### src/rtl/gt_victim_cache.sv
`default_nettype none
// ============================================================================
// Module   : gt_victim_cache
// Purpose  : Fully associative victim cache beside the direct-mapped L1 array.
//            Captures lines evicted from that array and answers its miss
//            lookups. A hit returns the line and frees the entry, so the line
//            moves back into the direct-mapped array. Saturating hit and miss
//            counters feed performance reporting.
// Ports    : CLK, RST          - clock (rising edge), async active-high reset
//            lookup_valid/addr - miss lookup request (addr[31:5] = line tag)
//            evict_valid/tag/data - line displaced from the direct-map array
//            resp_valid/hit/data  - registered lookup response (data 0 on miss)
//            occupancy          - number of valid entries
//            hit_cnt, miss_cnt  - saturating 16-bit event counters
// Revision : 1.0 - initial release
// ============================================================================
module gt_victim_cache #(
    parameter int ENTRIES = 8,
    parameter int LINE_W  = 256,
    parameter int TAG_W   = 27
) (
    input  logic                         CLK,
    input  logic                         RST,
    input  logic                         lookup_valid,
    input  logic [31:0]                  lookup_addr,
    input  logic                         evict_valid,
    input  logic [TAG_W-1:0]             evict_tag,
    input  logic [LINE_W-1:0]            evict_data,
    output logic                         resp_valid,
    output logic                         resp_hit,
    output logic [LINE_W-1:0]            resp_data,
    output logic [$clog2(ENTRIES):0]     occupancy,
    output logic [15:0]                  hit_cnt,
    output logic [15:0]                  miss_cnt
);

    localparam int IDX_W = $clog2(ENTRIES);
    localparam int OCC_W = IDX_W + 1;
    localparam logic [15:0] C_CNT_MAX = 16'hFFFF;

    // ------------------------------------------------------------------
    // Storage
    // ------------------------------------------------------------------
    logic [ENTRIES-1:0] r_valid;
    logic [TAG_W-1:0]   r_tag  [ENTRIES];
    logic [LINE_W-1:0]  r_data [ENTRIES];
    logic [IDX_W-1:0]   r_rrPtr;

    logic               r_respValid;
    logic               r_respHit;
    logic [LINE_W-1:0]  r_respData;
    logic [OCC_W-1:0]   r_occupancy;
    logic [15:0]        r_hitCnt;
    logic [15:0]        r_missCnt;

    // ------------------------------------------------------------------
    // Tag compare against pre-edge contents
    // ------------------------------------------------------------------
    logic [TAG_W-1:0]   w_lookupTag;
    logic               w_unusedAddrBits;
    logic [ENTRIES-1:0] w_lookupMatch;

    assign w_lookupTag      = lookup_addr[31:32-TAG_W];
    // Byte offset within the line plays no part in the lookup.
    assign w_unusedAddrBits = ^lookup_addr[31-TAG_W:0];

    generate
        for (genvar g = 0; g < ENTRIES; g++) begin : g_lookupCmp
            assign w_lookupMatch[g] = r_valid[g] && (r_tag[g] == w_lookupTag);
        end
    endgenerate

    logic             w_hitAny;
    logic [IDX_W-1:0] w_hitIdx;

    always_comb begin
        w_hitAny = 1'b0;
        w_hitIdx = '0;
        for (int i = ENTRIES - 1; i >= 0; i--) begin
            if (w_lookupMatch[i]) begin
                w_hitAny = 1'b1;
                w_hitIdx = IDX_W'(i);
            end
        end
        w_hitAny = w_hitAny && lookup_valid;
    end

    // Valid bits after the lookup frees its entry; the insert is evaluated
    // against this view so a hit slot can be reused in the same cycle.
    logic [ENTRIES-1:0] w_validAfterLookup;

    always_comb begin
        w_validAfterLookup = r_valid;
        if (w_hitAny) begin
            w_validAfterLookup[w_hitIdx] = 1'b0;
        end
    end

    // ------------------------------------------------------------------
    // Insert slot selection
    // ------------------------------------------------------------------
    logic [ENTRIES-1:0] w_evictMatch;

    generate
        for (genvar g = 0; g < ENTRIES; g++) begin : g_evictCmp
            assign w_evictMatch[g] = w_validAfterLookup[g] && (r_tag[g] == evict_tag);
        end
    endgenerate

    logic             w_evMatchAny;
    logic [IDX_W-1:0] w_evMatchIdx;
    logic             w_freeAny;
    logic [IDX_W-1:0] w_freeIdx;

    always_comb begin
        w_evMatchAny = 1'b0;
        w_evMatchIdx = '0;
        w_freeAny    = 1'b0;
        w_freeIdx    = '0;
        // Descending scan leaves the lowest index as the winner.
        for (int i = ENTRIES - 1; i >= 0; i--) begin
            if (w_evictMatch[i]) begin
                w_evMatchAny = 1'b1;
                w_evMatchIdx = IDX_W'(i);
            end
            if (!w_validAfterLookup[i]) begin
                w_freeAny = 1'b1;
                w_freeIdx = IDX_W'(i);
            end
        end
    end

    logic [IDX_W-1:0]   w_wrIdx;
    logic               w_rrAdvance;
    logic [ENTRIES-1:0] w_validNext;
    logic [OCC_W-1:0]   w_occNext;

    always_comb begin
        w_rrAdvance = 1'b0;
        if (w_evMatchAny) begin
            w_wrIdx = w_evMatchIdx;
        end else if (w_freeAny) begin
            w_wrIdx = w_freeIdx;
        end else begin
            w_wrIdx     = r_rrPtr;
            w_rrAdvance = evict_valid;
        end

        w_validNext = w_validAfterLookup;
        if (evict_valid) begin
            w_validNext[w_wrIdx] = 1'b1;
        end

        w_occNext = '0;
        for (int i = 0; i < ENTRIES; i++) begin
            w_occNext = w_occNext + OCC_W'(w_validNext[i]);
        end
    end

    // ------------------------------------------------------------------
    // Control state (reset)
    // ------------------------------------------------------------------
    always_ff @(posedge CLK or posedge RST) begin
        if (RST) begin
            r_valid     <= '0;
            r_rrPtr     <= '0;
            r_respValid <= 1'b0;
            r_respHit   <= 1'b0;
            r_respData  <= '0;
            r_occupancy <= '0;
            r_hitCnt    <= '0;
            r_missCnt   <= '0;
        end else begin
            r_valid     <= w_validNext;
            r_occupancy <= w_occNext;
            // Power-of-two depth: natural wrap gives the modulo.
            if (w_rrAdvance) begin
                r_rrPtr <= r_rrPtr + 1'b1;
            end

            r_respValid <= lookup_valid;
            r_respHit   <= w_hitAny;
            r_respData  <= w_hitAny ? r_data[w_hitIdx] : '0;

            if (lookup_valid) begin
                if (w_hitAny) begin
                    if (r_hitCnt != C_CNT_MAX) begin
                        r_hitCnt <= r_hitCnt + 16'd1;
                    end
                end else if (r_missCnt != C_CNT_MAX) begin
                    r_missCnt <= r_missCnt + 16'd1;
                end
            end
        end
    end

    // ------------------------------------------------------------------
    // Tag/data arrays: qualified by r_valid, so no reset is needed
    // ------------------------------------------------------------------
    always_ff @(posedge CLK) begin
        if (evict_valid) begin
            r_tag[w_wrIdx]  <= evict_tag;
            r_data[w_wrIdx] <= evict_data;
        end
    end

    assign resp_valid = r_respValid;
    assign resp_hit   = r_respHit;
    assign resp_data  = r_respData;
    assign occupancy  = r_occupancy;
    assign hit_cnt    = r_hitCnt;
    assign miss_cnt   = r_missCnt;

endmodule
`default_nettype wire

### config.mk
export PLATFORM = ihp-sg13g2
export DESIGN_NAME = gt_victim_cache
export DESIGN_NICKNAME = d
export VERILOG_FILES = /design/src/rtl/gt_victim_cache.sv
export SDC_FILE = /design/constraint.sdc
export NUM_CORES = 2
export LEC_CHECK = 0
export BUFFER_PORTS_ARGS = -buffer_cell sg13g2_buf_2
export CORE_UTILIZATION = 35
export DETAILED_ROUTE_END_ITERATION = 8
export PLACE_DENSITY = 0.61
export SLEW_MARGIN = 10
export SYNTH_ARGS = -nofsm -noshare
export SYNTH_HDL_FRONTEND = slang
export SYNTH_SLANG_ARGS = --single-unit
### constraint.sdc
create_clock -name CLK -period 11.21 [get_ports CLK]
set_input_delay 1.121 -clock CLK [delete_from_list [all_inputs] [get_ports CLK]]
set_output_delay 1.121 -clock CLK [all_outputs]
set_load 0.005 [all_outputs]
==> results.yml <==
outcome:
  status: "complete, but fails checks"
  violations: "max-fanout violations"
sta:
  min_period_ns: 6.20
  rsz0062_at_grt: "no"
  setup_violations: 0
  final-max-slew-violation-count: 0
  drv_fanout: 5
  skew_ns: 0.0297
  timing.final.crit_share: 0.553
  slew_headroom: 0.484
  finalSetupTns_ns: 0
  timing.fmax_mhz: 161
  tightestPinTransition_ns: 1.29
  finalHoldViolCount: 0
setup_path:
  r2r_cells: 17
  path_max_fanout: 8
  crit_type: "input pin to flop"
  cp-end-kind: "flop"
  crit_path_start: "lookup_addr[14]"
  cp.required_ns: 11.57
  timing.rr.end: "r_data[4][149]$_DFFE_PP_"
  critPathLaunchType: "input pin"
  rr_startpoint: "r_tag[0][0]$_DFFE_PP_"
  reg2reg_slack_ns: 5.78
  arrival_ns: 6.55
layout:
  layout.nets: 12215
  area_growth_pct: 19.1
  final_cell_mix: "2569 x dfrbpq_1, 2264 x mux2_1, 2264 x tiehi"
  drive_gt1_frac: 0.0890
  mostFrequentLayoutCell: "dfrbpq_1"
  fin_cells: 11939
  fill_cells: 33854
  fin_area_um2: 247000
route:
  wirelength_mm: 456
  vias_per_cell: 6.26
  drt-initial-drc-count: 3807
  drc_errors: 0
  firstDrtPassIters: 6
  wl_per_cell_um: 38.2
  vias: 74760
  ant_nets: 0
clock_network:
  ctsResizeCount: 0
  clkTransAtPathRegs_ns: 0.02
  clk_latency_ns: 0.50
  cts_tree: "built"
  htreeDepth: 6
  cts_setup_buffers: 0
  cts.sinks: 2569
  clk_path_buf_depth: 4
  cts_hold_buffers: 0
  cts_root_buf: "buf_16"
  cts_buffers: 391
floorplanning:
  die_y_um: 805
  start_util: 0.351
  die_w_um: 805
  ios: 613
  row_count: 203
  n_tap_cell: 0
  core_area_um2: 590000
  die_area_um2: 647000
place:
  placed_cells: 11502
  gp_congestion: 0.568
  dpl_cell_area_um2: 228000
  hpwl_mm: 352
  io_buffers: 607
hold_path:
  min_from: "hit_cnt[7]$_DFFE_PP0P_"
  min_to: "hit_cnt[7]$_DFFE_PP0P_"
  hp-class: "flop to flop"
  worstHoldPathCells: 1
grt:
  antenna_found_initial: 20
  grt_usage: 0.0872
  grt_pass1_wl_mm: 664
  grt_pass1_vias: 81588
  grt_max_degree: 17
  gr-total-overflow: 0
pwr:
  p_per_area_nw_per_um2: 149
  vdd_ir_drop_max_mv: 3.59
  leakagePower_nw: 23200
logic_synthesis:
  syn_area_um2: 207000
  avgSynthCellArea_um2: 23.8
  yosysWarnings: 1
  syn_inst: 8723
  yosysUniqueCellTypes: 40
  seq_area_frac_synth: 0.607
  synthFlopType: "dfrbpq_1"
  ys_seq_elements: 2569
run:
  cap_viol_max_count: 0
area by class of cell:
cell class,count,area (µm²),area share
clock inverters,1,5.44,0.0000220
multi-input cells,5100,72900,0.295
tie cells,2264,16400,0.0666
inverters,22,127,0.000514
repair buffers,1548,12400,0.0502
clock buffers,422,19100,0.0775
flip-flops and latches,2569,126000,0.510
diodes,13,70.8,0.000287
how the worst max path moves through the flow:
stage               depth (start not counted)  slack [ns]                        to
finish                                     20        5.01  r_data[4][149]$_DFFE_PP_
global route                               20        4.62  r_data[1][160]$_DFFE_PP_
CTS                                        18        4.76   r_data[6][73]$_DFFE_PP_
detailed placement                         18        4.08   r_data[6][74]$_DFFE_PP_
global placement                           18        4.16   r_data[6][67]$_DFFE_PP_
floorplan                                   1        4.74    hit_cnt[0]$_DFFE_PP0P_
cell families after synthesis:
logic type      count (synthesis)  share of synthesized area
flops                        2569                      0.607
mux                          2264                      0.198
compound gates               1362                     0.0781
buf+inv                      1053                     0.0412
simple gates                  997                     0.0418
xor+xnor                      477                     0.0334
other cells                     1                  0.0000350
critical path: stages:
cell and delay [ns]:
buf_2 0.14, buf_1 0.31, xnor2_1 0.18, nand4_1 0.16, nor4_2 0.16, nand3_1 0.22
a221oi_1 0.28, o21ai_1 0.22, and2_1 0.16, buf_1 0.24, a221oi_1 0.21, o21ai_1 0.18
a21o_2 0.22, nor2_1 0.96, buf_2 0.49, buf_2 0.23, buf_1 0.29, buf_1 0.23
buf_1 0.30, mux2_1 0.23
power by group:
| part | total [mW] | switching (mW) | internal, mW |
|---|---|---|---|
| Combinational | 8.58 | 3.50 | 5.08 |
| Clock | 8.33 | 2.85 | 5.46 |
| Sequential | 20.0 | 1.58 | 18.4 |
| Total | 36.9 | 7.93 | 28.9 |
metal layers:
metal	track usage	wire, µm
Metal5	0.000602	1260
Metal4	0.00173	10200
Metal3	0.146	207000
Metal2	0.205	237000
Yosys cell counts, types with 31 or more instances:
library cell,instances,area share
a21oi_1,277,0.012
a221oi_1,523,0.037
a22oi_1,524,0.027
buf_1,907,0.032
buf_2,73,0.0032
buf_8,31,0.0035
dfrbpq_1,2569,0.61
mux2_1,2264,0.20
nand2_1,578,0.020
nand2b_1,34,0.0015
nand4_1,130,0.0068
nor4_1,63,0.0033
xnor2_1,318,0.022
xor2_1,159,0.011
per-stage QoR:
step / utilization / hold WS [ns] / setup WS (ns) / total power, mW
finish: 0.418 / 0.290 / 5.01 / 36.9
global route: 0.418 / 0.315 / 4.62 / 38.3
CTS: 0.418 / 0.293 / 4.76 / 37.0
detailed placement: 0.386 / 0.286 / 4.08 / 28.6
global placement: 0.386 / 0.283 / 4.16 / 28.3
floorplan: - / 0.261 / 4.74 / 26.4
flip-flops by register name, summed over array words and instances, names as in the netlist:
register	count
resp_valid	1
miss_cnt	16
resp_hit	1
r_data	2048
resp_data	256
occupancy	4
hit_cnt	16
r_rrPtr	3
r_valid	8
r_tag	216
Note: power is estimated with default switching activity, not from simulation.
